This design was run with modified .lib files in place of the original ASAP7 PDK's. Gate delays, capacitances and power were changed (see the excerpt below), so these are not the results of the original ASAP7. The PDK's .lef, .gds and wire RC files are unchanged.

<file path="src/rtl/rv_fwd_ctrl_if.sv">
// Interface between the ID stage and the forwarding / load-use controller.
// The pipeline drives the ID-stage fields; the controller returns stall and mux selects.
interface rv_fwd_ctrl_if #(
    parameter int RAW   = 5,
    parameter int CNT_W = 32
);
    logic             id_valid;
    logic [RAW-1:0]   id_rs1;
    logic [RAW-1:0]   id_rs2;
    logic             id_rs1_used;
    logic             id_rs2_used;
    logic [RAW-1:0]   id_rd;
    logic             id_rd_wen;
    logic             id_is_load;
    logic             flush;
    logic             stall;
    logic [1:0]       fwd_sel_a;
    logic [1:0]       fwd_sel_b;
    logic [CNT_W-1:0] stall_cnt;

    modport master (
        output id_valid, id_rs1, id_rs2, id_rs1_used, id_rs2_used,
               id_rd, id_rd_wen, id_is_load, flush,
        input  stall, fwd_sel_a, fwd_sel_b, stall_cnt
    );

    modport slave (
        input  id_valid, id_rs1, id_rs2, id_rs1_used, id_rs2_used,
               id_rd, id_rd_wen, id_is_load, flush,
        output stall, fwd_sel_a, fwd_sel_b, stall_cnt
    );
endinterface

</file>
<file path="src/rtl/rv_fwd_ctrl.sv">
// Operand-forwarding and load-use hazard controller for the 5-stage RV64 pipeline.
// Tracks rd of the EX and MEM instructions; selects are registered for use in EX.
module rv_fwd_ctrl #(
    parameter int RAW   = 5,
    parameter int CNT_W = 32
) (
    input  logic          clk,
    input  logic          rst,
    rv_fwd_ctrl_if.slave  bus
);
    localparam logic [1:0] SEL_RF  = 2'b00;
    localparam logic [1:0] SEL_EXM = 2'b01;
    localparam logic [1:0] SEL_MWB = 2'b10;

    typedef struct packed {
        logic           v;
        logic [RAW-1:0] rd;
        logic           wen;
        logic           load;
    } entry_t;

    entry_t           ex_e, mem_e;
    logic [1:0]       sel_a_q, sel_b_q;
    logic [CNT_W-1:0] cnt_q;

    logic       hit_ex_a, hit_ex_b, hit_mem_a, hit_mem_b;
    logic       stall_w, issue;
    logic [1:0] sel_a_nxt, sel_b_nxt;
    entry_t     ex_nxt;

    // x0 is hard-wired zero, so it never creates a dependency.
    function automatic logic hit(entry_t e, logic [RAW-1:0] rs, logic used);
        return e.v & e.wen & (e.rd == rs) & (rs != '0) & used;
    endfunction

    // NOTE: every always_comb output gets a default first so no path can infer a latch.
    always_comb begin
        hit_ex_a  = hit(ex_e,  bus.id_rs1, bus.id_rs1_used);
        hit_ex_b  = hit(ex_e,  bus.id_rs2, bus.id_rs2_used);
        hit_mem_a = hit(mem_e, bus.id_rs1, bus.id_rs1_used);
        hit_mem_b = hit(mem_e, bus.id_rs2, bus.id_rs2_used);

        stall_w = bus.id_valid & ~bus.flush & ex_e.load & (hit_ex_a | hit_ex_b);
        issue   = bus.id_valid & ~bus.flush & ~stall_w;

        // Younger producer in EX takes priority over the one in MEM.
        sel_a_nxt = SEL_RF;
        if (hit_ex_a && !ex_e.load) sel_a_nxt = SEL_EXM;
        else if (hit_mem_a)         sel_a_nxt = SEL_MWB;

        sel_b_nxt = SEL_RF;
        if (hit_ex_b && !ex_e.load) sel_b_nxt = SEL_EXM;
        else if (hit_mem_b)         sel_b_nxt = SEL_MWB;

        ex_nxt = '0;
        if (issue) ex_nxt = '{v: 1'b1, rd: bus.id_rd, wen: bus.id_rd_wen, load: bus.id_is_load};
    end

    // NOTE: sequential state uses non-blocking assignments so all registers update together.
    always_ff @(posedge clk or posedge rst) begin
        if (rst) begin
            ex_e    <= '0;
            mem_e   <= '0;
            sel_a_q <= SEL_RF;
            sel_b_q <= SEL_RF;
            cnt_q   <= '0;
        end else begin
            mem_e   <= ex_e;
            ex_e    <= ex_nxt;
            sel_a_q <= issue ? sel_a_nxt : SEL_RF;
            sel_b_q <= issue ? sel_b_nxt : SEL_RF;
            if (stall_w && (cnt_q != '1)) cnt_q <= cnt_q + 1'b1;
        end
    end

    assign bus.stall     = stall_w;
    assign bus.fwd_sel_a = sel_a_q;
    assign bus.fwd_sel_b = sel_b_q;
    assign bus.stall_cnt = cnt_q;
endmodule

</file>
<file path="src/flat_wrapper.sv">
// flat-port wrapper written by rule: the top's interface ports become plain ports
module rv_fwd_ctrl_flat 
#(
    parameter int RAW   = 5,
    parameter int CNT_W = 32
)
  (clk, rst, bus_id_valid, bus_id_rs1, bus_id_rs2, bus_id_rs1_used, bus_id_rs2_used, bus_id_rd, bus_id_rd_wen, bus_id_is_load, bus_flush, bus_stall, bus_fwd_sel_a, bus_fwd_sel_b, bus_stall_cnt);
  rv_fwd_ctrl_if #(.RAW(RAW), .CNT_W(CNT_W)) bus_i ();
  input  logic clk;
  input  logic rst;
  input wire logic [$bits(bus_i.id_valid)-1:0] bus_id_valid;
  input wire logic [$bits(bus_i.id_rs1)-1:0] bus_id_rs1;
  input wire logic [$bits(bus_i.id_rs2)-1:0] bus_id_rs2;
  input wire logic [$bits(bus_i.id_rs1_used)-1:0] bus_id_rs1_used;
  input wire logic [$bits(bus_i.id_rs2_used)-1:0] bus_id_rs2_used;
  input wire logic [$bits(bus_i.id_rd)-1:0] bus_id_rd;
  input wire logic [$bits(bus_i.id_rd_wen)-1:0] bus_id_rd_wen;
  input wire logic [$bits(bus_i.id_is_load)-1:0] bus_id_is_load;
  input wire logic [$bits(bus_i.flush)-1:0] bus_flush;
  output wire logic [$bits(bus_i.stall)-1:0] bus_stall;
  output wire logic [$bits(bus_i.fwd_sel_a)-1:0] bus_fwd_sel_a;
  output wire logic [$bits(bus_i.fwd_sel_b)-1:0] bus_fwd_sel_b;
  output wire logic [$bits(bus_i.stall_cnt)-1:0] bus_stall_cnt;
  assign bus_i.id_valid = bus_id_valid;
  assign bus_i.id_rs1 = bus_id_rs1;
  assign bus_i.id_rs2 = bus_id_rs2;
  assign bus_i.id_rs1_used = bus_id_rs1_used;
  assign bus_i.id_rs2_used = bus_id_rs2_used;
  assign bus_i.id_rd = bus_id_rd;
  assign bus_i.id_rd_wen = bus_id_rd_wen;
  assign bus_i.id_is_load = bus_id_is_load;
  assign bus_i.flush = bus_flush;
  assign bus_stall = bus_i.stall;
  assign bus_fwd_sel_a = bus_i.fwd_sel_a;
  assign bus_fwd_sel_b = bus_i.fwd_sel_b;
  assign bus_stall_cnt = bus_i.stall_cnt;
  rv_fwd_ctrl #(.RAW(RAW), .CNT_W(CNT_W)) u_core (.clk(clk), .rst(rst), .bus(bus_i));
endmodule
</file>
<file path="config.mk">
export PLATFORM = asap7
export DESIGN_NAME = rv_fwd_ctrl_flat
export DESIGN_NICKNAME = d
export VERILOG_FILES = /design/src/rtl/rv_fwd_ctrl_if.sv /design/src/rtl/rv_fwd_ctrl.sv /design/src/flat_wrapper.sv
export SDC_FILE = /design/constraint.sdc
export NUM_CORES = 1
export LEC_CHECK = 0
export ABC_CLOCK_PERIOD_IN_PS = 580
export BUFFER_PORTS_ARGS = -buffer_cell BUFx2_ASAP7_75t_R
export CORE_MARGIN = 1
export CORE_UTILIZATION = 56
export CORNER = TC
export CTS_BUF_LIST = BUFx16f_ASAP7_75t_R
export CTS_CLUSTER_DIAMETER = 25
export CTS_CLUSTER_SIZE = 8
export DETAILED_ROUTE_END_ITERATION = 16
export PLACE_DENSITY = 0.81
export SYNTH_ARGS = -nofsm -noshare
export SYNTH_HDL_FRONTEND = slang
export SYNTH_SLANG_ARGS = --single-unit
export TC_NLDM_LIB_FILES = /design/modified/asap7sc7p5t_AO_RVT_TT_nldm_211120.lib /design/modified/asap7sc7p5t_INVBUF_RVT_TT_nldm_220122.lib /design/modified/asap7sc7p5t_OA_RVT_TT_nldm_211120.lib /design/modified/asap7sc7p5t_SIMPLE_RVT_TT_nldm_211120.lib /design/modified/asap7sc7p5t_SEQ_RVT_TT_nldm_220123.lib
export TNS_END_PERCENT = 1
</file>
<file path="constraint.sdc">
# times in ps, capacitances in fF
create_clock -name clk -period 580 [get_ports clk]
set_input_delay 0 -clock clk [delete_from_list [all_inputs] [get_ports clk]]
set_output_delay 0 -clock clk [all_outputs]
set_load 5 [all_outputs]
</file>
<file path="asap7_excerpts/config.mk">
# Some lines of asap7/config.mk
# The design's config.mk overrides what is set with ?=.
export DONT_USE_CELLS          = *x1p*_ASAP7* *xp*_ASAP7*
export DONT_USE_CELLS          += SDF* ICG*
export MIN_ROUTING_LAYER       ?= M2
export MIN_CLK_ROUTING_LAYER   ?= M4
export MAX_ROUTING_LAYER       ?= M7
</file>
<file path="asap7_excerpts/tech.lef">
# Some lines of asap7/lef/asap7_tech_1x_201209.lef
LAYER M2
  TYPE ROUTING ;
  DIRECTION HORIZONTAL ;
  WIDTH 0.018 ;
  PITCH 0.045 0.036 ;
END M2
LAYER M3
  TYPE ROUTING ;
  DIRECTION VERTICAL ;
  PITCH 0.036 ;
  WIDTH 0.018 ;
END M3
LAYER M4
  TYPE ROUTING ;
  DIRECTION HORIZONTAL ;
  PITCH 0.048 ;
  WIDTH 0.024 ;
END M4
LAYER M5
  TYPE ROUTING ;
  DIRECTION VERTICAL ;
  PITCH 0.048 ;
  WIDTH 0.024 ;
END M5
LAYER M6
  TYPE ROUTING ;
  DIRECTION HORIZONTAL ;
  PITCH 0.064 ;
  WIDTH 0.032 ;
END M6
LAYER M7
  TYPE ROUTING ;
  DIRECTION VERTICAL ;
  PITCH 0.064 ;
  WIDTH 0.032 ;
  TYPE ROUTING ;
  DIRECTION VERTICAL ;
END M7
# Some lines of asap7/lef/asap7sc7p5t_28_R_1x_220121a.lef
SITE asap7sc7p5t
  CLASS CORE ;
  SIZE 0.054 BY 0.270 ;
END asap7sc7p5t
</file>
<file path="asap7_excerpts/setRC.tcl">
# Some lines of asap7/setRC.tcl
# kohm/um and fF/um, for estimates until the routed wires are extracted.
set_layer_rc -layer M2 -resistance 4.62311E-02 -capacitance 1.84542E-01
set_layer_rc -layer M3 -resistance 3.63251E-02 -capacitance 1.53955E-01
set_layer_rc -layer M4 -resistance 2.03083E-02 -capacitance 1.89434E-01
set_layer_rc -layer M5 -resistance 1.93005E-02 -capacitance 1.71593E-01
set_layer_rc -layer M6 -resistance 1.18619E-02 -capacitance 1.76146E-01
set_layer_rc -layer M7 -resistance 1.25311E-02 -capacitance 1.47030E-01
set_wire_rc -signal -resistance 3.23151E-02 -capacitance 1.73323E-01
set_wire_rc -clock -resistance 5.13971E-02 -capacitance 1.44549E-01
</file>
<file path="asap7_excerpts/modified/cells.lib">
/* modified .lib: these are not the original PDK's values */
/* An excerpt, not the whole library; the values are the modified ones that the flow read. Cells:
   for some kinds of gate, the type with the most total area after synthesis of the first run. It
   also covers part of the worst setup path after layout of the first run. Some of that path's arcs
   have their delay table, with only the index points near the path's slews and loads. Where several
   tables fit an arc's edges, the slowest sets its delay; tables that set no delay on this path are
   left out. Further tables are examples, with their first few index points only. All files have the
   units and conditions of the first. Other cells, attributes and tables are omitted. */
/* /design/modified/asap7sc7p5t_AO_RVT_TT_nldm_211120.lib (modified) */
library (asap7sc7p5t_AO_RVT_TT_nldm_211120) {
  delay_model : table_lookup;
  capacitive_load_unit (1,ff);
  leakage_power_unit : "1pW";
  time_unit : "1ps";
  voltage_unit : "1V";
  nom_voltage : 0.7;
  lu_table_template (delay_template_7x7_x1) {
    variable_1 : input_net_transition;
    variable_2 : total_output_net_capacitance;
  }
  cell (AOI21x1_ASAP7_75t_R) {
    area : 0.11664;
    leakage_power () {
      value : 363.103;
    }
    pin (Y) {
      direction : output;
      function : "(!A1 * !B) + (!A2 * !B)";
      timing () {
        related_pin : "A1";
        timing_sense : negative_unate;
        timing_type : combinational;
        cell_rise (delay_template_7x7_x1) {
          index_1 ("5, 10");
          index_2 ("0.36, 0.72, 1.44");
          values ( \
            "9.78655, 11.6168, 15.1335", \
            "11.2804, 13.0932, 16.631" \
          );
        }
      }
    }
    pin (A1) {
      direction : input;
      capacitance : 1.15702;
    }
    pin (A2) {
      direction : input;
      capacitance : 1.00182;
    }
    pin (B) {
      direction : input;
      capacitance : 1.17974;
    }
  }
}
/* /design/modified/asap7sc7p5t_INVBUF_RVT_TT_nldm_220122.lib (modified) */
library (asap7sc7p5t_INVBUF_RVT_TT_nldm_211120) {
  lu_table_template (delay_template_7x7_x1) {
    variable_1 : input_net_transition;
    variable_2 : total_output_net_capacitance;
  }
  power_lut_template (power_template_7x7_x1) {
    variable_1 : input_transition_time;
    variable_2 : total_output_net_capacitance;
  }
  cell (BUFx12f_ASAP7_75t_R) {
    area : 0.26244;
    leakage_power () {
      value : 1334.23;
    }
    pin (Y) {
      direction : output;
      function : "A";
    }
    pin (A) {
      direction : input;
      capacitance : 2.06173;
    }
  }
  cell (BUFx3_ASAP7_75t_R) {
    area : 0.08748;
    pin (Y) {
      direction : output;
      function : "A";
      timing () {
        related_pin : "A";
        timing_sense : positive_unate;
        timing_type : combinational;
        cell_fall (delay_template_7x7_x1) {
          index_1 ("20, 40, 80, 160");
          index_2 ("5.76, 11.52, 23.04");
          values ( \
            "34.6863, 42.7504, 58.4806", \
            "42.6782, 50.983, 66.5649", \
            "53.8074, 62.3963, 78.1312", \
            "69.1899, 78.1105, 94.0926" \
          );
        }
      }
    }
    pin (A) {
      direction : input;
      capacitance : 0.554039;
    }
  }
  cell (INVx1_ASAP7_75t_R) {
    area : 0.04374;
    leakage_power () {
      value : 66.5064;
    }
    pin (Y) {
      direction : output;
      function : "!A";
      timing () {
        related_pin : "A";
        timing_sense : negative_unate;
        timing_type : combinational;
        cell_rise (delay_template_7x7_x1) {
          index_1 ("5, 10, 20");
          index_2 ("0.72, 1.44");
          values ( \
            "8.77208, 12.4984", \
            "11.0482, 14.7522", \
            "14.7234, 19.3911" \
          );
        }
      }
      internal_power () {
        related_pin : "A";
        rise_power (power_template_7x7_x1) {
          index_1 ("5, 10");
          index_2 ("0.72, 1.44, 2.88");
          values ( \
            "0.096045, 0.098558, 0.100256", \
            "0.0918272, 0.094198, 0.094924" \
          );
        }
      }
    }
    pin (A) {
      direction : input;
      capacitance : 0.60133;
    }
  }
}
/* /design/modified/asap7sc7p5t_OA_RVT_TT_nldm_211120.lib (modified) */
library (asap7sc7p5t_OA_RVT_TT_nldm_211120) {
  lu_table_template (delay_template_7x7_x1) {
    variable_1 : input_net_transition;
    variable_2 : total_output_net_capacitance;
  }
  cell (OA211x2_ASAP7_75t_R) {
    area : 0.11664;
    leakage_power () {
      value : 261.436;
    }
    pin (Y) {
      direction : output;
      function : "(A1 * B * C) + (A2 * B * C)";
      timing () {
        related_pin : "A1";
        timing_sense : positive_unate;
        timing_type : combinational;
        cell_rise (delay_template_7x7_x1) {
          index_1 ("5, 10");
          index_2 ("1.44, 2.88, 5.76");
          values ( \
            "32.5615, 37.7435, 46.3954", \
            "34.3055, 39.494, 48.1356" \
          );
        }
      }
    }
    pin (A1) {
      direction : input;
      capacitance : 0.512497;
    }
    pin (A2) {
      direction : input;
      capacitance : 0.542753;
    }
    pin (B) {
      direction : input;
      capacitance : 0.413503;
    }
    pin (C) {
      direction : input;
      capacitance : 0.424677;
    }
  }
}
/* /design/modified/asap7sc7p5t_SIMPLE_RVT_TT_nldm_211120.lib (modified) */
library (asap7sc7p5t_SIMPLE_RVT_TT_nldm_211120) {
  lu_table_template (delay_template_7x7_x1) {
    variable_1 : input_net_transition;
    variable_2 : total_output_net_capacitance;
  }
  power_lut_template (power_template_7x7_x1) {
    variable_1 : input_transition_time;
    variable_2 : total_output_net_capacitance;
  }
  cell (AND4x2_ASAP7_75t_R) {
    area : 0.11664;
    leakage_power () {
      value : 213.5;
    }
    pin (Y) {
      direction : output;
      function : "(A * B * C * D)";
    }
    pin (A) {
      direction : input;
      capacitance : 0.552515;
    }
    pin (B) {
      direction : input;
      capacitance : 0.512574;
    }
    pin (C) {
      direction : input;
      capacitance : 0.510275;
    }
    pin (D) {
      direction : input;
      capacitance : 0.526209;
    }
  }
  cell (AND5x1_ASAP7_75t_R) {
    area : 0.11664;
    pin (Y) {
      direction : output;
      function : "(A * B * C * D * E)";
      timing () {
        related_pin : "D";
        timing_sense : positive_unate;
        timing_type : combinational;
        cell_fall (delay_template_7x7_x1) {
          index_1 ("10, 20, 40, 80");
          index_2 ("5.76, 11.52, 23.04");
          values ( \
            "48.8708, 71.6769, 116.963", \
            "53.3443, 76.1575, 121.445", \
            "61.6339, 84.4515, 129.73", \
            "74.7271, 97.5056, 142.822" \
          );
        }
      }
    }
    pin (A) {
      direction : input;
      capacitance : 0.479372;
    }
    pin (B) {
      direction : input;
      capacitance : 0.434926;
    }
    pin (C) {
      direction : input;
      capacitance : 0.434063;
    }
    pin (D) {
      direction : input;
      capacitance : 0.435401;
    }
    pin (E) {
      direction : input;
      capacitance : 0.469672;
    }
  }
  cell (NAND2x1_ASAP7_75t_R) {
    area : 0.08748;
    leakage_power () {
      value : 136.853;
    }
    pin (Y) {
      direction : output;
      function : "(!A) + (!B)";
      timing () {
        related_pin : "A";
        timing_sense : negative_unate;
        timing_type : combinational;
        cell_rise (delay_template_7x7_x1) {
          index_1 ("5, 10, 20");
          index_2 ("0.72, 1.44, 2.88");
          values ( \
            "12.3487, 15.8761, 22.7561", \
            "14.3901, 18.0333, 24.8903", \
            "18.7433, 22.3179, 29.2598" \
          );
        }
      }
    }
    pin (A) {
      direction : input;
      capacitance : 1.0595;
    }
    pin (B) {
      direction : input;
      capacitance : 1.05965;
    }
  }
  cell (NOR2x1_ASAP7_75t_R) {
    area : 0.08748;
    leakage_power () {
      value : 141.969;
    }
    pin (Y) {
      direction : output;
      function : "(!A * !B)";
      timing () {
        related_pin : "A";
        timing_sense : negative_unate;
        timing_type : combinational;
        cell_rise (delay_template_7x7_x1) {
          index_1 ("5, 10, 20");
          index_2 ("0.72, 1.44");
          values ( \
            "10.9205, 14.2217", \
            "12.6897, 16.017", \
            "15.4987, 19.2011" \
          );
        }
      }
    }
    pin (A) {
      direction : input;
      capacitance : 0.89121;
    }
    pin (B) {
      direction : input;
      capacitance : 0.90529;
    }
  }
  cell (OR2x2_ASAP7_75t_R) {
    area : 0.08748;
    pin (Y) {
      direction : output;
      function : "(A) + (B)";
      timing () {
        related_pin : "A";
        timing_sense : positive_unate;
        timing_type : combinational;
        cell_fall (delay_template_7x7_x1) {
          index_1 ("20, 40, 80");
          index_2 ("1.44, 2.88");
          values ( \
            "31.0871, 34.9923", \
            "36.3853, 40.3234", \
            "44.1495, 48.3204" \
          );
        }
      }
    }
    pin (A) {
      direction : input;
      capacitance : 0.440844;
    }
    pin (B) {
      direction : input;
      capacitance : 0.453065;
    }
  }
  cell (OR4x1_ASAP7_75t_R) {
    area : 0.10206;
    leakage_power () {
      value : 160.777;
    }
    pin (Y) {
      direction : output;
      function : "(A) + (B) + (C) + (D)";
      timing () {
        related_pin : "C";
        timing_sense : positive_unate;
        timing_type : combinational;
        cell_fall (delay_template_7x7_x1) {
          index_1 ("10, 20");
          index_2 ("5.76, 11.52");
          values ( \
            "66.9571, 89.4123", \
            "69.2706, 91.7336" \
          );
        }
      }
      timing () {
        related_pin : "D";
        timing_sense : positive_unate;
        timing_type : combinational;
        cell_fall (delay_template_7x7_x1) {
          index_1 ("10, 20, 40, 80, 160");
          index_2 ("1.44, 2.88, 5.76");
          values ( \
            "47.5868, 55.1084, 67.708", \
            "49.736, 57.2568, 69.8485", \
            "53.6124, 61.0951, 73.6829", \
            "59.3398, 67.1193, 79.9127", \
            "67.529, 75.603, 88.7748" \
          );
        }
      }
    }
    pin (A) {
      direction : input;
      capacitance : 0.518672;
    }
    pin (B) {
      direction : input;
      capacitance : 0.480114;
    }
    pin (C) {
      direction : input;
      capacitance : 0.476566;
    }
    pin (D) {
      direction : input;
      capacitance : 0.493492;
    }
  }
  cell (TIEHIx1_ASAP7_75t_R) {
    area : 0.04374;
    leakage_power () {
      value : 1.19249;
    }
    pin (H) {
      direction : output;
      function : "1";
    }
  }
  cell (XNOR2x1_ASAP7_75t_R) {
    area : 0.17496;
    leakage_power () {
      value : 420.55;
    }
    pin (Y) {
      direction : output;
      function : "(A * B) + (!A * !B)";
      timing () {
        related_pin : "B";
        timing_sense : negative_unate;
        timing_type : combinational;
        when : "!A";
        cell_rise (delay_template_7x7_x1) {
          index_1 ("5, 10, 20");
          index_2 ("0.72, 1.44");
          values ( \
            "13.3639, 17.2091", \
            "15.1837, 19.0454", \
            "18.4446, 22.5703" \
          );
        }
      }
      internal_power () {
        related_pin : "B";
        when : "!A";
        rise_power (power_template_7x7_x1) {
          index_1 ("5, 10, 20");
          index_2 ("0.72, 1.44");
          values ( \
            "0.238938, 0.240346", \
            "0.236956, 0.238157", \
            "0.234772, 0.235763" \
          );
        }
      }
    }
    pin (A) {
      direction : input;
      capacitance : 1.56515;
    }
    pin (B) {
      direction : input;
      capacitance : 1.56184;
    }
  }
}
/* /design/modified/asap7sc7p5t_SEQ_RVT_TT_nldm_220123.lib (modified) */
library (asap7sc7p5t_SEQ_RVT_TT_nldm_220123) {
  lu_table_template (delay_template_7x7) {
    variable_1 : input_net_transition;
    variable_2 : total_output_net_capacitance;
  }
  power_lut_template (passive_power_template_7x1) {
    variable_1 : input_transition_time;
  }
  cell (DFFASRHQNx1_ASAP7_75t_R) {
    area : 0.37908;
    leakage_power () {
      value : 683.875;
    }
    pin (QN) {
      direction : output;
      function : "IQN";
      timing () {
        related_pin : "CLK";
        timing_sense : non_unate;
        timing_type : rising_edge;
        cell_fall (delay_template_7x7) {
          index_1 ("10, 20, 40");
          index_2 ("2.88, 5.76");
          values ( \
            "128.238, 153.217", \
            "134.49, 159.472", \
            "145.031, 170.021" \
          );
        }
      }
    }
    pin (CLK) {
      direction : input;
      capacitance : 0.449012;
      internal_power () {
        when : "(!D * !RESETN * !SETN * !QN)";
        rise_power (passive_power_template_7x1) {
          index_1 ("5, 10");
          values ( \
            "0.218951, 0.216569" \
          );
        }
      }
    }
    pin (D) {
      direction : input;
      capacitance : 0.544829;
    }
    pin (RESETN) {
      direction : input;
      capacitance : 0.717596;
    }
    pin (SETN) {
      direction : input;
      capacitance : 1.04707;
    }
    ff (IQN,IQNN) {
      clear : "!SETN";
      clocked_on : "CLK";
      next_state : "!D";
      preset : "!RESETN";
    }
  }
}
</file>
# results with the modified .lib
; After elaboration in Yosys (flattened, before gate mapping)
; Cells that the tools add are included.
[classes]
n_eq_ne = 5
n_bitwise = 21
n_reduce_logical = 6
addsub = 1
n_mux = 7
[op_table]
columns = operator, n
row1 = 32-bit by 1-bit adder with 32-bit output (second input constant), 1
row2 = 32-bit inequality test (second input constant), 1
row3 = 5-bit == test, 4
row4 = 1-bit AND, 18
row5 = 2-bit 2-to-1 mux, 6
row6 = 5-bit nonzero test, 2
row7 = 8-bit 2-to-1 mux, 1
row8 = 1-bit logical AND, 3
row9 = 1-bit NOT, 2
row10 = 1-bit logical NOT, 1
row11 = 1-bit OR, 1
[word_totals]
reg_bits = 51
elab_cells = 50
in_bits = 23

; Longest topological paths before layout
; Gate-level depths: netlist of the first run.
[depth]
word_depth = 9
depth_mapped = 8

; Worst setup path before layout of the first run
; OpenSTA, ideal clock, no wires.
[synth_path]
kind = register -> register
from = register u_core.cnt_q[1] (netlist: u_core.bus.stall_cnt[1])
to = register u_core.cnt_q[23] (netlist: u_core.bus.stall_cnt[23])
path_stages_with_launch = 7
slack_ps = 84.4
t_arrival_ps = 443.0
setup_time_ps = 52.6
period_less_slack_ps = 495.6
required_ps = 527.4
path_cell_list = DFFASRHQNx1 INVx1 AND5x1 AND5x1 AND5x1 AND3x2 XNOR2x1
[synth_via]
elab_chain_len = 2
elab_cells_between_ends = 3
[synth_lines]
columns = element, line
row1 = from (decl), rv_fwd_ctrl.sv:24  ; logic [CNT_W-1:0] cnt_q;
row2 = from (signal assigned), rv_fwd_ctrl.sv:72  ; if (stall_w && (cnt_q != '1)) cnt_q <= cnt_q + 1'b1;
row3 = "parallel branches: the longest is 2 deep, another holds 32-bit by 1-bit adder with 32-bit output", --
; Several ways; the timed one is not identified.
; A chain may end at the register's enable or synchronous reset.

; Worst setup path after layout of the first run
[layout_path]
from = register u_core.cnt_q[16] (netlist: u_core.bus.stall_cnt[16])
to = register u_core.cnt_q[8] (netlist: u_core.bus.stall_cnt[8])
[layout_via]
elab_chain_len = 2
[layout_lines]
columns = element, line
row1 = 32-bit inequality test, rv_fwd_ctrl.sv:72
row2 = 1-bit logical AND, rv_fwd_ctrl.sv:72
; No other way between the ends.

; Use of the excerpt's cells after synthesis of the first run
[synth_cells_by_type]
columns = lib_cell, n, total_area_um2
row1 = DFFASRHQNx1, 51, 19.333
row2 = XNOR2x1, 23, 4.024
row3 = INVx1, 53, 2.318
row4 = AND4x2, 13, 1.516
row5 = AND5x1, 11, 1.283
row6 = NOR2x1, 14, 1.225
row7 = OR4x1, 7, 0.714
row8 = BUFx12f, 2, 0.525
row9 = AOI21x1, 3, 0.350
row10 = NAND2x1, 4, 0.350
row11 = OA211x2, 2, 0.233
row12 = OR2x2, 2, 0.175
row13 = BUFx3, 1, 0.087
row14 = TIEHIx1, 1, 0.044
row15 = other types (18), 76, 8.996
row16 = all cells, 263, 41.174

; Slew, load and delay along the final worst setup path of the first run
; With extracted wires. A load is pins plus wire; the timer also models wire resistance, so a delay can differ from the table's value at that load.
[layout_path_start]
kind = register -> register
launch_clk_at_ps = 49.6
[layout_arcs]
columns = lib_cell, arc, edges, wire_delay_in_ps, input_transition_ps, load_fF, arc_delay_ps
row1 = DFFASRHQNx1, CLK -> QN, rise -> fall, 0.0, 13.3, 3.25, 133.4
row2 = OR4x1, D -> Y, fall -> fall, 0.2, 76.3, 2.32, 63.4
row3 = OR4x1, D -> Y, fall -> fall, 0.3, 30.4, 2.24, 55.9
row4 = OR2x2, A -> Y, fall -> fall, 0.1, 30.3, 1.77, 34.7
row5 = OR4x1, C -> Y, fall -> fall, 0.1, 14.4, 8.20, 76.5
row6 = BUFx3, A -> Y, fall -> fall, 2.2, 78.5, 7.09, 54.9
row7 = AND5x1, D -> Y, fall -> fall, 0.4, 29.2, 1.65, 40.8
row8 = XNOR2x1, B -> Y, fall -> rise, 0.1, 19.7, 0.58, 17.6
[layout_capture]
t_arrival_ps = 530.3
required_ps = 587.9
slack_ps = 57.7

# results with the modified .lib
==> impl_metrics.xml, run 1 <==
<?xml version="1.0" encoding="UTF-8"?>
<metrics>
  <group name="finish">
    <metric name="finalCoreUtilization" unit="%">74.50</metric>
    <metric name="most_common_cell_after_layout_fill_and_taps_aside" unit="">BUFx2_ASAP7_75t_R</metric>
    <metric name="area.growth.synth_to_final" unit="%">29.21</metric>
    <metric name="diode_count" unit="">0</metric>
    <metric name="drive_above_1_share" unit="%">36.92</metric>
    <metric name="num-nets-final" unit="">433</metric>
    <metric name="number_of_filler_instances_in_the_final_layout" unit="">376</metric>
    <metric name="layout_common_cells" unit="">BUFx2_ASAP7_75t_R, INVx1_ASAP7_75t_R, DFFASRHQNx1_ASAP7_75t_R, TIEHIx1_ASAP7_75t_R, XNOR2x1_ASAP7_75t_R</metric>
  </group>
  <group name="sta">
    <metric name="worst_slew_margin_relative_to_its_limit" unit="%">42.07</metric>
    <metric name="timing.final.setup_violations" unit="">0</metric>
    <metric name="finalCritPeriodShare" unit="%">90.06</metric>
    <metric name="final-hold-violation-count" unit="">0</metric>
    <metric name="rsz_0062_raised_after_global_routing" unit="">no</metric>
    <metric name="post-route-min-period" unit="ps">522.3</metric>
    <metric name="skew" unit="ps">3.155</metric>
    <metric name="final-max-slew-violation-count" unit="">0</metric>
    <metric name="setup_tns" unit="ps">0</metric>
    <metric name="tightest_slew" unit="ps">185.4</metric>
    <metric name="achievable-frequency" unit="MHz">1915</metric>
  </group>
  <group name="synth">
    <metric name="ys_dominant_reg_cell" unit="">DFFASRHQNx1_ASAP7_75t_R</metric>
    <metric name="mappedNetlistArea" unit="um2">41.17</metric>
    <metric name="synth_seq_cells" unit="">51</metric>
    <metric name="synth.area.top_cells" unit="">DFFASRHQNx1_ASAP7_75t_R, XNOR2x1_ASAP7_75t_R, XOR2x2_ASAP7_75t_R</metric>
    <metric name="synth_cell_types" unit="">32</metric>
    <metric name="synth-async-reset-ratio" unit="%">100.0</metric>
    <metric name="postSynthCellCount" unit="">263</metric>
    <metric name="ys.warnings.count" unit="">1</metric>
    <metric name="synth_largest_area_cell" unit="">DFFASRHQNx1_ASAP7_75t_R</metric>
    <metric name="synth.top_cell.area_share" unit="%">46.95</metric>
    <metric name="mean_instance_size_in_the_synthesized_netlist" unit="um2">0.1566</metric>
    <metric name="synth_seq_area_share" unit="%">46.95</metric>
  </group>
  <group name="setup_path">
    <metric name="worstPathMaxFanout" unit="">13</metric>
    <metric name="critical_path.cell_chain" unit="">OR4x1, OR4x1, OR2x2, OR4x1, BUFx3, AND5x1, XNOR2x1</metric>
    <metric name="path_common_cell" unit="">OR4x1_ASAP7_75t_R</metric>
    <metric name="regToRegEndpoint" unit="">u_core.bus.stall_cnt[8]$_DFFE_PP0P_</metric>
    <metric name="critical_path.reg2reg.startpoint" unit="">u_core.bus.stall_cnt[16]$_DFFE_PP0P_</metric>
    <metric name="critical_path_required" unit="ps">588</metric>
    <metric name="critical_path.startpoint_type" unit="">flop</metric>
    <metric name="reg2regPathDepth" unit="">7</metric>
    <metric name="worstSetupStartpoint" unit="">u_core.bus.stall_cnt[16]$_DFFE_PP0P_</metric>
    <metric name="worst-setup-path-type" unit="">flop to flop</metric>
    <metric name="cp_slowest_stage_delay" unit="ps">133</metric>
    <metric name="rrSetupSlack" unit="ps">58</metric>
    <metric name="timing.critical_path.slowest_stage_cell" unit="">DFFASRHQNx1_ASAP7_75t_R</metric>
    <metric name="critPathArrivalTime" unit="ps">530</metric>
    <metric name="end_kind" unit="">flop</metric>
    <metric name="timing_endpoint_of_the_critical_path" unit="">u_core.bus.stall_cnt[8]$_DFFE_PP0P_</metric>
  </group>
  <group name="grt">
    <metric name="grt_pass1_wl" unit="um">1199</metric>
    <metric name="gr-total-overflow" unit="">0</metric>
    <metric name="grt.total_usage" unit="%">8.284</metric>
    <metric name="grt_pass1_vias" unit="">2705</metric>
    <metric name="grt_start_max_net_pins" unit="">52</metric>
  </group>
  <group name="clock_tree">
    <metric name="cts_sinks" unit="">51</metric>
    <metric name="clk_pin_slew" unit="ps">14</metric>
    <metric name="cts_buffers" unit="">5</metric>
    <metric name="ctsRootBufferMaster" unit="">BUFx16f_ASAP7_75t_R</metric>
    <metric name="cts_tree" unit="">done</metric>
    <metric name="clk_latency" unit="ps">50</metric>
    <metric name="htree_levels" unit="">2</metric>
    <metric name="cts-root-to-sink-buffers" unit="">2</metric>
  </group>
  <group name="outcome">
    <metric name="status" unit="">completed</metric>
  </group>
  <group name="route">
    <metric name="dr_total_vias" unit="">2876</metric>
    <metric name="drcViolationCount" unit="">0</metric>
    <metric name="totalWireLength" unit="um">736</metric>
    <metric name="vias_per_cell" unit="">6.106</metric>
    <metric name="wl_per_cell" unit="um">1.563</metric>
    <metric name="antenna_left" unit="">0</metric>
    <metric name="drt_pre_antenna_iters" unit="">3</metric>
    <metric name="drt-initial-drc-count" unit="">46</metric>
  </group>
  <group name="floorplan">
    <metric name="die_x" unit="um">10.57</metric>
    <metric name="floorplan.core_area" unit="um2">71.41</metric>
    <metric name="die_h" unit="um">10.57</metric>
    <metric name="initial_standard_cell_utilization_of_the_core" unit="%">57.66</metric>
    <metric name="rows" unit="">31</metric>
    <metric name="dieArea" unit="um2">111.8</metric>
    <metric name="number_of_top_level_pins" unit="">60</metric>
  </group>
  <group name="place">
    <metric name="total_of_buffers_placed_on_input_and_output_ports" unit="">59</metric>
    <metric name="gp_congestion" unit="">0.5682</metric>
    <metric name="place.detailed.hpwl" unit="um">564.4</metric>
  </group>
  <group name="power">
    <metric name="vdd_ir_drop_max" unit="V">0.001945</metric>
    <metric name="p_leak" unit="uW">0.08313</metric>
    <metric name="p_per_area" unit="mW/mm2">3332</metric>
  </group>
  <group name="flow_run">
    <metric name="cap_violations" unit="">0</metric>
  </group>
  <group name="worst_hold_path">
    <metric name="hold_crit_path_type" unit="">input port to flop</metric>
  </group>
</metrics>
-- layer usage --
metal | wire [um] | up-vias | part of all wire, % | track usage, %
M1 | - | 1087 | - | -
M2 | 266 | 1571 | 36 | 18.78
M3 | 357 | 183 | 49 | 16.48
M4 | 81 | 35 | 11 | 2.811
M5 | 30 | 0 | 4.1 | 2.584
M6 | 0 | 0 | 0 | 0
M7 | 0 | - | 0 | 0
-- flip-flops by register name, summed over array words and instances, names as in the netlist --
register              cells
u_core.bus.fwd_sel_b      2
u_core.bus.stall_cnt     32
u_core.mem_e              7
u_core.bus.fwd_sel_a      2
u_core.ex_e               8
-- critical path: cells and delay by family, from the launching register on --
family | cells | cell delay, ps
and+or+nand+nor | 5 | 271
DFF | 1 | 133
buffers and inverters | 1 | 55
xor gates and xnor gates | 1 | 18
-- kinds of logic after synthesis --
group / share of synthesized area (%)
simple gates: 23.19
buf+inv: 8.144
flops: 46.95
xor+xnor: 18.73
compound gates: 2.868
other cells: 0.1062
-- synthesized netlist by cell type, types with 5 or more instances --
library cell and instances:
XNOR2x2_ASAP7_75t_R 5, AND4x1_ASAP7_75t_R 10, AND3x1_ASAP7_75t_R 16, OR5x1_ASAP7_75t_R 6
NOR2x1_ASAP7_75t_R 14, AND4x2_ASAP7_75t_R 13, XOR2x2_ASAP7_75t_R 18, INVx1_ASAP7_75t_R 53
OR4x1_ASAP7_75t_R 7, AND5x1_ASAP7_75t_R 11, XNOR2x1_ASAP7_75t_R 23, DFFASRHQNx1_ASAP7_75t_R 51
-- timing repair --
item                                   in CTS  in global routing
hold buffers                               18                  1
resized for setup                           0                  0
endpoints found under the hold margin      60                 13
setup buffers                               0                  0
-- layout make-up --
cell class / count / area [um2] / area share [%]
clock buffer: 5 / 1.604 / 3.015
clock inverter: 1 / 0.04374 / 0.08221
sequential: 51 / 19.33 / 36.34
tap: 62 / 1.808 / 3.398
inverter: 54 / 2.391 / 4.494
multi-input combinational: 150 / 18.44 / 34.67
tie: 51 / 2.231 / 4.193
timing repair buffer: 97 / 7.348 / 13.81
-- how the worst min path moves through the flow --
stage / start / end / slack [ps] / depth (start not counted)
detailed placement: bus_id_rd[1] / u_core.ex_e[3]$_DFF_PP0_ / 18 / 2
global route: bus_id_rd[0] / u_core.ex_e[2]$_DFF_PP0_ / 3 / 4
finish: bus_id_rd[0] / u_core.ex_e[2]$_DFF_PP0_ / 2 / 4
floorplan: bus_id_is_load / u_core.ex_e[0]$_DFF_PP0_ / -4 / 1
CTS: rst / u_core.bus.stall_cnt[9]$_DFFE_PP0P_ / 1 / 4
global placement: bus_id_rd[4] / u_core.ex_e[6]$_DFF_PP0_ / 18 / 2
-- power by group --
group	internal (uW)	switching (uW)
clock network	60.2	33.4
registers	65.1	1.15
logic	8.47	8.78
-- stage by stage --
stage               instance area (um2)  hold WS (ps)  total power (uW)  instances  setup slack [ps]
floorplan                         43.36        -3.950             78.12        313             84.37
global route                      53.20         2.527             182.1        471             48.26
detailed placement                50.17         17.86             82.82        446             70.53
finish                            53.20         2.210             177.3        471             57.67
global placement                  50.17         17.56             82.60        446             76.17
CTS                               53.13         1.287             178.0        470             64.22
Note: power is estimated with default switching activity, not from simulation.
==> run 2, diff against run 1 <==
--- a/config.mk
+++ b/config.mk
@@ -12,9 +12,8 @@
 export CORNER = TC
 export CTS_BUF_LIST = BUFx16f_ASAP7_75t_R
 export CTS_CLUSTER_DIAMETER = 25
-export CTS_CLUSTER_SIZE = 8
 export DETAILED_ROUTE_END_ITERATION = 16
-export PLACE_DENSITY = 0.81
+export PLACE_DENSITY = 0.91
 export SYNTH_ARGS = -nofsm -noshare
 export SYNTH_HDL_FRONTEND = slang
 export SYNTH_SLANG_ARGS = --single-unit
# results with the modified .lib
==> run 2 against run 1 <==
- the flow now finishes with violations (hold timing)
- clock power up 4.8%
- core utilization down 0.80 points
- first-iteration DRC count up 80%
- non-clock buffer count down 9
- combinational power about the same
- power up 2.4%
- final cell count down 1.5%
- critical path depth unchanged
- fmax down 1.2%
- register-to-register slack worse by 6 ps
- wire length up 1.6%
- highest routed layer unchanged
- via count down 1.8%
==> impl_metrics.xml, run 2 (synthesis gave the netlist of run 1 again) <==
<?xml version="1.0" encoding="UTF-8"?>
<metrics>
  <group name="clock_tree">
    <metric name="htree_levels" unit="">2</metric>
    <metric name="clk_latency" unit="ps">51</metric>
    <metric name="cts_buffers" unit="">5</metric>
    <metric name="resized_after_cts" unit="">0</metric>
    <metric name="post-cts-setup-buffer-count" unit="">0</metric>
    <metric name="cts_tree" unit="">done</metric>
    <metric name="cts-hold-fix-buffers" unit="">18</metric>
    <metric name="cts_sinks" unit="">51</metric>
    <metric name="ctsRootBufferMaster" unit="">BUFx16f_ASAP7_75t_R</metric>
    <metric name="clk_pin_slew" unit="ps">15</metric>
    <metric name="cts-root-to-sink-buffers" unit="">2</metric>
  </group>
  <group name="setup_path">
    <metric name="reg2regPathDepth" unit="">7</metric>
    <metric name="end_kind" unit="">flop</metric>
    <metric name="rrSetupSlack" unit="ps">51</metric>
    <metric name="worstPathMaxFanout" unit="">19</metric>
    <metric name="regToRegEndpoint" unit="">u_core.bus.stall_cnt[8]$_DFFE_PP0P_</metric>
    <metric name="critical_path.startpoint_type" unit="">flop</metric>
    <metric name="worst-setup-path-type" unit="">flop to flop</metric>
    <metric name="critical_path.reg2reg.startpoint" unit="">u_core.bus.stall_cnt[28]$_DFFE_PP0P_</metric>
    <metric name="critPathArrivalTime" unit="ps">537</metric>
    <metric name="worstSetupStartpoint" unit="">u_core.bus.stall_cnt[28]$_DFFE_PP0P_</metric>
    <metric name="critical_path_required" unit="ps">588</metric>
  </group>
  <group name="grt">
    <metric name="grt.total_usage" unit="%">8.721</metric>
    <metric name="grt_pass1_vias" unit="">2751</metric>
    <metric name="grt_pass1_wl" unit="um">1251</metric>
    <metric name="gr-total-overflow" unit="">0</metric>
    <metric name="grt_start_max_net_pins" unit="">52</metric>
  </group>
  <group name="route">
    <metric name="wl_m3" unit="um">371</metric>
    <metric name="totalWireLength" unit="um">748</metric>
    <metric name="vias_per_cell" unit="">6.088</metric>
    <metric name="drt_pre_antenna_iters" unit="">4</metric>
    <metric name="drcViolationCount" unit="">0</metric>
    <metric name="dr_total_vias" unit="">2825</metric>
    <metric name="drt-initial-drc-count" unit="">83</metric>
    <metric name="wl_per_cell" unit="um">1.612</metric>
    <metric name="m4RoutedLength" unit="um">90</metric>
    <metric name="antenna_left" unit="">0</metric>
    <metric name="wirelength_m2" unit="um">250</metric>
  </group>
  <group name="floorplan">
    <metric name="die_x" unit="um">10.57</metric>
    <metric name="rows" unit="">31</metric>
    <metric name="die_h" unit="um">10.57</metric>
    <metric name="number_of_top_level_pins" unit="">60</metric>
    <metric name="floorplan.core_area" unit="um2">71.41</metric>
    <metric name="initial_standard_cell_utilization_of_the_core" unit="%">57.66</metric>
    <metric name="dieArea" unit="um2">111.8</metric>
  </group>
  <group name="finish">
    <metric name="layout_common_cells" unit="">BUFx2_ASAP7_75t_R, INVx1_ASAP7_75t_R, DFFASRHQNx1_ASAP7_75t_R, TIEHIx1_ASAP7_75t_R, XNOR2x1_ASAP7_75t_R</metric>
    <metric name="most_common_cell_after_layout_fill_and_taps_aside" unit="">BUFx2_ASAP7_75t_R</metric>
    <metric name="largest_register_ff_count" unit="">32</metric>
    <metric name="area.growth.synth_to_final" unit="%">27.83</metric>
    <metric name="num-nets-final" unit="">424</metric>
    <metric name="drive_above_1_share" unit="%">36.07</metric>
    <metric name="diode_count" unit="">0</metric>
    <metric name="finalCoreUtilization" unit="%">73.70</metric>
  </group>
  <group name="sta">
    <metric name="rsz_0062_raised_after_global_routing" unit="">no</metric>
    <metric name="final-hold-violation-count" unit="">10</metric>
    <metric name="achievable-frequency" unit="MHz">1892</metric>
    <metric name="skew" unit="ps">3.782</metric>
    <metric name="tightest_slew" unit="ps">258.6</metric>
    <metric name="post-route-min-period" unit="ps">528.5</metric>
    <metric name="finalCritPeriodShare" unit="%">91.12</metric>
    <metric name="final-max-slew-violation-count" unit="">0</metric>
    <metric name="fin_hold_ws" unit="ps">-1.731</metric>
    <metric name="timing.final.setup_violations" unit="">0</metric>
    <metric name="worst_slew_margin_relative_to_its_limit" unit="%">19.19</metric>
    <metric name="setup_tns" unit="ps">0</metric>
  </group>
  <group name="flow_run">
    <metric name="cap_violations" unit="">0</metric>
  </group>
  <group name="outcome">
    <metric name="violated_checks" unit="">hold timing</metric>
    <metric name="status" unit="">finished with violations</metric>
  </group>
  <group name="power">
    <metric name="p_per_area" unit="mW/mm2">3450</metric>
    <metric name="p_leak" unit="uW">0.08109</metric>
    <metric name="vdd_ir_drop_max" unit="V">0.001601</metric>
  </group>
  <group name="place">
    <metric name="place.detailed.hpwl" unit="um">572.9</metric>
    <metric name="total_of_buffers_placed_on_input_and_output_ports" unit="">59</metric>
    <metric name="gp_congestion" unit="">0.5691</metric>
  </group>
  <group name="worst_hold_path">
    <metric name="hold_crit_path_type" unit="">input port to asynchronous set/reset pin</metric>
  </group>
</metrics>
run 2: cell count changes in the layout (fill, tap and decap cells not counted):
cell / before / now
BUFx2_ASAP7_75t_R: 78 / 77
BUFx3_ASAP7_75t_R: 19 / 10
BUFx6f_ASAP7_75t_R: 0 / 1
INVx1_ASAP7_75t_R: 53 / 52
INVx2_ASAP7_75t_R: 2 / 4
INVx3_ASAP7_75t_R: 0 / 1
run 2: area by class of cell:
type / instances / area, um2
clock buffers: 5 / 1.604
flip-flops and latches: 51 / 19.33
tie cells: 51 / 2.231
clock inverters: 3 / 0.1895
fillers: 334 / 18.78
inverters: 54 / 2.391
repair buffers: 88 / 6.634
well taps: 62 / 1.808
multi-input cells: 150 / 18.44
run 2: per-layer routing:
layer	part of all wire [%]	global-route usage [%]	vias to the layer above
M1	-	-	1066
M2	33	19.02	1504
M3	50	17.63	215
M4	12	2.702	40
M5	4.9	3.419	0
M6	0	0	0
M7	0	0	-
run 2: metrics by stage:
step	total power (uW)	hold slack (ps)	area, um2	cells	setup WS [ps]
floorplan	78.12	-3.950	43.36	313	84.37
global placement	82.42	17.85	49.53	438	65.82
detailed placement	82.67	17.92	49.53	438	56.03
CTS	182.1	1.575	52.63	464	54.54
global route	186.1	3.474	52.63	464	40.72
finish	181.6	-1.731	52.63	464	51.48
run 2: worst max-delay path: stages (launching register included):
cell	delay, ps
DFFASRHQNx1_ASAP7_75t_R	135
OR4x2_ASAP7_75t_R	69
OR5x1_ASAP7_75t_R	61
OR3x1_ASAP7_75t_R	39
OR4x1_ASAP7_75t_R	73
BUFx6f_ASAP7_75t_R	49
AND5x1_ASAP7_75t_R	40
XNOR2x1_ASAP7_75t_R	18
run 2: worst max-delay path by stage:
stage / slack [ps] / endpoint / cells after the start
4_1_cts: 55 / u_core.bus.stall_cnt[8]$_DFFE_PP0P_ / 7
6_report: 51 / u_core.bus.stall_cnt[8]$_DFFE_PP0P_ / 7
2_1_floorplan: 84 / u_core.bus.stall_cnt[23]$_DFFE_PP0P_ / 6
3_3_place_gp: 66 / u_core.bus.stall_cnt[12]$_DFFE_PP0P_ / 7
3_5_place_dp: 56 / u_core.bus.stall_cnt[12]$_DFFE_PP0P_ / 7
5_1_grt: 41 / u_core.bus.stall_cnt[8]$_DFFE_PP0P_ / 7
run 2: power breakdown:
| part | total (uW) | leakage (uW) | internal, uW | switching [uW] |
|---|---|---|---|---|
| clock network | 98.2 | 0.00440 | 61.2 | 36.9 |
| logic | 17.1 | 0.0547 | 8.26 | 8.82 |
| registers | 66.3 | 0.0220 | 65.1 | 1.18 |
==> run 3, diff against run 2 <==
--- a/config.mk
+++ b/config.mk
@@ -7,8 +7,10 @@
 export LEC_CHECK = 0
 export ABC_CLOCK_PERIOD_IN_PS = 580
 export BUFFER_PORTS_ARGS = -buffer_cell BUFx2_ASAP7_75t_R
+export CELL_PAD_IN_SITES_DETAIL_PLACEMENT = 0
+export CELL_PAD_IN_SITES_GLOBAL_PLACEMENT = 1
 export CORE_MARGIN = 1
-export CORE_UTILIZATION = 56
+export CORE_UTILIZATION = 45
 export CORNER = TC
 export CTS_BUF_LIST = BUFx16f_ASAP7_75t_R
 export CTS_CLUSTER_DIAMETER = 25
# results with the modified .lib
==> run 3 against run 2 <==
- first-iteration DRC count unchanged
- critical path type unchanged
- clock-buffer cell count is the same
- the flow still finishes with violations (hold timing)
- register-to-register slack hardly changed
- non-clock buffer count increased by 1
- core utilization decreased by 15 points
- critical endpoint unchanged
- sequential cell count is the same
==> impl_metrics.xml, run 3 (synthesis gave the netlist of run 1 again) <==
<?xml version="1.0" encoding="UTF-8"?>
<metrics>
  <group name="clock_tree">
    <metric name="cts-hold-fix-buffers" unit="">18</metric>
    <metric name="cts-root-to-sink-buffers" unit="">2</metric>
    <metric name="clk_latency" unit="ps">50</metric>
    <metric name="ctsRootBufferMaster" unit="">BUFx16f_ASAP7_75t_R</metric>
    <metric name="cts_sinks" unit="">51</metric>
    <metric name="htree_levels" unit="">2</metric>
    <metric name="resized_after_cts" unit="">0</metric>
    <metric name="cts_buffers" unit="">5</metric>
    <metric name="cts_tree" unit="">done</metric>
    <metric name="clk_pin_slew" unit="ps">14</metric>
    <metric name="post-cts-setup-buffer-count" unit="">0</metric>
  </group>
  <group name="outcome">
    <metric name="status" unit="">finished with violations</metric>
    <metric name="violated_checks" unit="">hold timing</metric>
  </group>
  <group name="power">
    <metric name="switching_power" unit="uW">44.02</metric>
    <metric name="p_leak" unit="uW">0.08106</metric>
    <metric name="power_frac_clock" unit="%">53.0</metric>
    <metric name="vdd_ir_drop_max" unit="V">0.001532</metric>
    <metric name="intPower" unit="uW">133.8</metric>
    <metric name="power_switching_share" unit="%">24.75</metric>
    <metric name="p_per_area" unit="mW/mm2">3368</metric>
    <metric name="combPwrFrac" unit="%">9.7</metric>
    <metric name="power_frac_seq" unit="%">37.3</metric>
  </group>
  <group name="floorplan">
    <metric name="rows" unit="">35</metric>
    <metric name="number_of_top_level_pins" unit="">60</metric>
    <metric name="dieArea" unit="um2">133.7</metric>
    <metric name="initial_standard_cell_utilization_of_the_core" unit="%">45.84</metric>
    <metric name="die_h" unit="um">11.57</metric>
    <metric name="die_x" unit="um">11.57</metric>
    <metric name="floorplan.core_area" unit="um2">89.81</metric>
  </group>
  <group name="sta">
    <metric name="rsz_0062_raised_after_global_routing" unit="">no</metric>
    <metric name="post-route-min-period" unit="ps">528.3</metric>
    <metric name="setup_tns" unit="ps">0</metric>
    <metric name="worst_slew_margin_relative_to_its_limit" unit="%">44.89</metric>
    <metric name="fin_hold_ws" unit="ps">-0.6719</metric>
    <metric name="tightest_slew" unit="ps">176.4</metric>
    <metric name="achievable-frequency" unit="MHz">1893</metric>
    <metric name="timing.final.setup_violations" unit="">0</metric>
    <metric name="finalCritPeriodShare" unit="%">91.09</metric>
    <metric name="final-hold-violation-count" unit="">6</metric>
    <metric name="skew" unit="ps">2.891</metric>
    <metric name="final-max-slew-violation-count" unit="">0</metric>
  </group>
  <group name="setup_path">
    <metric name="critical_path_required" unit="ps">585</metric>
    <metric name="critical_path.reg2reg.startpoint" unit="">u_core.bus.stall_cnt[27]$_DFFE_PP0P_</metric>
    <metric name="end_kind" unit="">flop</metric>
    <metric name="worstSetupStartpoint" unit="">u_core.bus.stall_cnt[27]$_DFFE_PP0P_</metric>
    <metric name="regToRegEndpoint" unit="">u_core.bus.stall_cnt[8]$_DFFE_PP0P_</metric>
    <metric name="critPathArrivalTime" unit="ps">533</metric>
    <metric name="worstPathMaxFanout" unit="">21</metric>
    <metric name="timing_endpoint_of_the_critical_path" unit="">u_core.bus.stall_cnt[8]$_DFFE_PP0P_</metric>
    <metric name="reg2regPathDepth" unit="">7</metric>
    <metric name="rrSetupSlack" unit="ps">52</metric>
    <metric name="worst-setup-path-type" unit="">flop to flop</metric>
    <metric name="critical_path.startpoint_type" unit="">flop</metric>
  </group>
  <group name="finish">
    <metric name="stdcell_count" unit="">471</metric>
    <metric name="drive_above_1_share" unit="%">35.66</metric>
    <metric name="diode_count" unit="">0</metric>
    <metric name="layout_common_cells" unit="">BUFx2_ASAP7_75t_R, INVx1_ASAP7_75t_R, DFFASRHQNx1_ASAP7_75t_R, TIEHIx1_ASAP7_75t_R, XNOR2x1_ASAP7_75t_R</metric>
    <metric name="area.growth.synth_to_final" unit="%">28.26</metric>
    <metric name="finalCoreUtilization" unit="%">58.80</metric>
    <metric name="most_common_cell_after_layout_fill_and_taps_aside" unit="">BUFx2_ASAP7_75t_R</metric>
    <metric name="largest_register_ff_count" unit="">32</metric>
    <metric name="num-nets-final" unit="">425</metric>
  </group>
  <group name="route">
    <metric name="wl_per_cell" unit="um">1.616</metric>
    <metric name="drt_pre_antenna_iters" unit="">4</metric>
    <metric name="dr_total_vias" unit="">2850</metric>
    <metric name="totalWireLength" unit="um">761</metric>
    <metric name="drt-initial-drc-count" unit="">83</metric>
    <metric name="antenna_left" unit="">0</metric>
    <metric name="vias_per_cell" unit="">6.051</metric>
    <metric name="drcViolationCount" unit="">0</metric>
  </group>
  <group name="place">
    <metric name="total_of_buffers_placed_on_input_and_output_ports" unit="">59</metric>
    <metric name="place.detailed.hpwl" unit="um">596.4</metric>
    <metric name="gp_congestion" unit="">0.5726</metric>
    <metric name="placedCellCount" unit="">447</metric>
  </group>
  <group name="grt">
    <metric name="grt_start_max_net_pins" unit="">52</metric>
    <metric name="grt_pass1_wl" unit="um">1277</metric>
    <metric name="gr-total-overflow" unit="">0</metric>
    <metric name="grt.total_usage" unit="%">7.147</metric>
    <metric name="grt_pass1_vias" unit="">2725</metric>
  </group>
  <group name="worst_hold_path">
    <metric name="hold_crit_path_type" unit="">input port to asynchronous set/reset pin</metric>
  </group>
  <group name="flow_run">
    <metric name="cap_violations" unit="">0</metric>
  </group>
</metrics>
==> run 3: changes by cell type in the layout (fill, tap and decap cells not counted) <==
cell               previous run  this run
BUFx3_ASAP7_75t_R            10        11
INVx1_ASAP7_75t_R            52        53
INVx2_ASAP7_75t_R             4         2
INVx3_ASAP7_75t_R             1         0
==> run 3: critical path, stage by stage, from the launching register on <==
cell and delay [ps]:
DFFASRHQNx1_ASAP7_75t_R 132, OR4x2_ASAP7_75t_R 70, OR5x1_ASAP7_75t_R 59, OR3x1_ASAP7_75t_R 39, OR4x1_ASAP7_75t_R 69, BUFx6f_ASAP7_75t_R 45, AND5x1_ASAP7_75t_R 43, XNOR2x1_ASAP7_75t_R 19
==> run 3: worst min path at each step <==
stage / startpoint / to / slack (ps) / cells after the start
floorplan: bus_id_is_load / u_core.ex_e[0]$_DFF_PP0_ / -4 / 1
global placement: bus_id_rd[1] / u_core.ex_e[3]$_DFF_PP0_ / 18 / 2
detailed placement: bus_id_rd[3] / u_core.ex_e[5]$_DFF_PP0_ / 19 / 2
CTS: rst / u_core.bus.stall_cnt[19]$_DFFE_PP0P_ / 1 / 4
global route: rst / u_core.bus.stall_cnt[18]$_DFFE_PP0P_ / 3 / 4
finish: rst / u_core.mem_e[1]$_DFF_PP0_ / -0.7 / 4
==> run 3: cell type report <==
class	instances	area, um2
Clock buffer	5	1.604
Tap cell	70	2.041
Clock inverter	1	0.04374
Fill cell	465	37.00
Inverter	54	2.391
Tie cell	51	2.231
Multi-Input combinational cell	150	18.44
Timing Repair Buffer	89	6.721
Sequential cell	51	19.33
==> run 3: power groups by stage <==
stage	combinational [uW]	sequential, uW	clock, uW
3_3_place_gp	15.0	67.7	0
2_1_floorplan	10.4	67.7	0
3_5_place_dp	15.1	67.8	0
4_1_cts	17.1	66.4	95.0
5_1_grt	18.4	66.4	98.1
6_report	17.3	66.3	94.3
==> run 3: metal layers <==
layer	up-vias	wire length, um	global-route usage (%)
M5	0	32	2.186
M7	-	0	0
M3	173	376	14.29
M2	1565	283	16.47
M1	1073	-	-
M4	39	68	2.140
M6	0	0	0
==> run 3: per-stage QoR <==
stage	power, uW	instance area (um2)	worst slack [ps]
global placement	82.71	49.85	69.30
CTS	178.5	52.81	57.21
finish	177.9	52.81	51.69
global route	182.8	52.81	43.35
detailed placement	82.90	49.85	58.21
floorplan	78.12	43.36	84.37
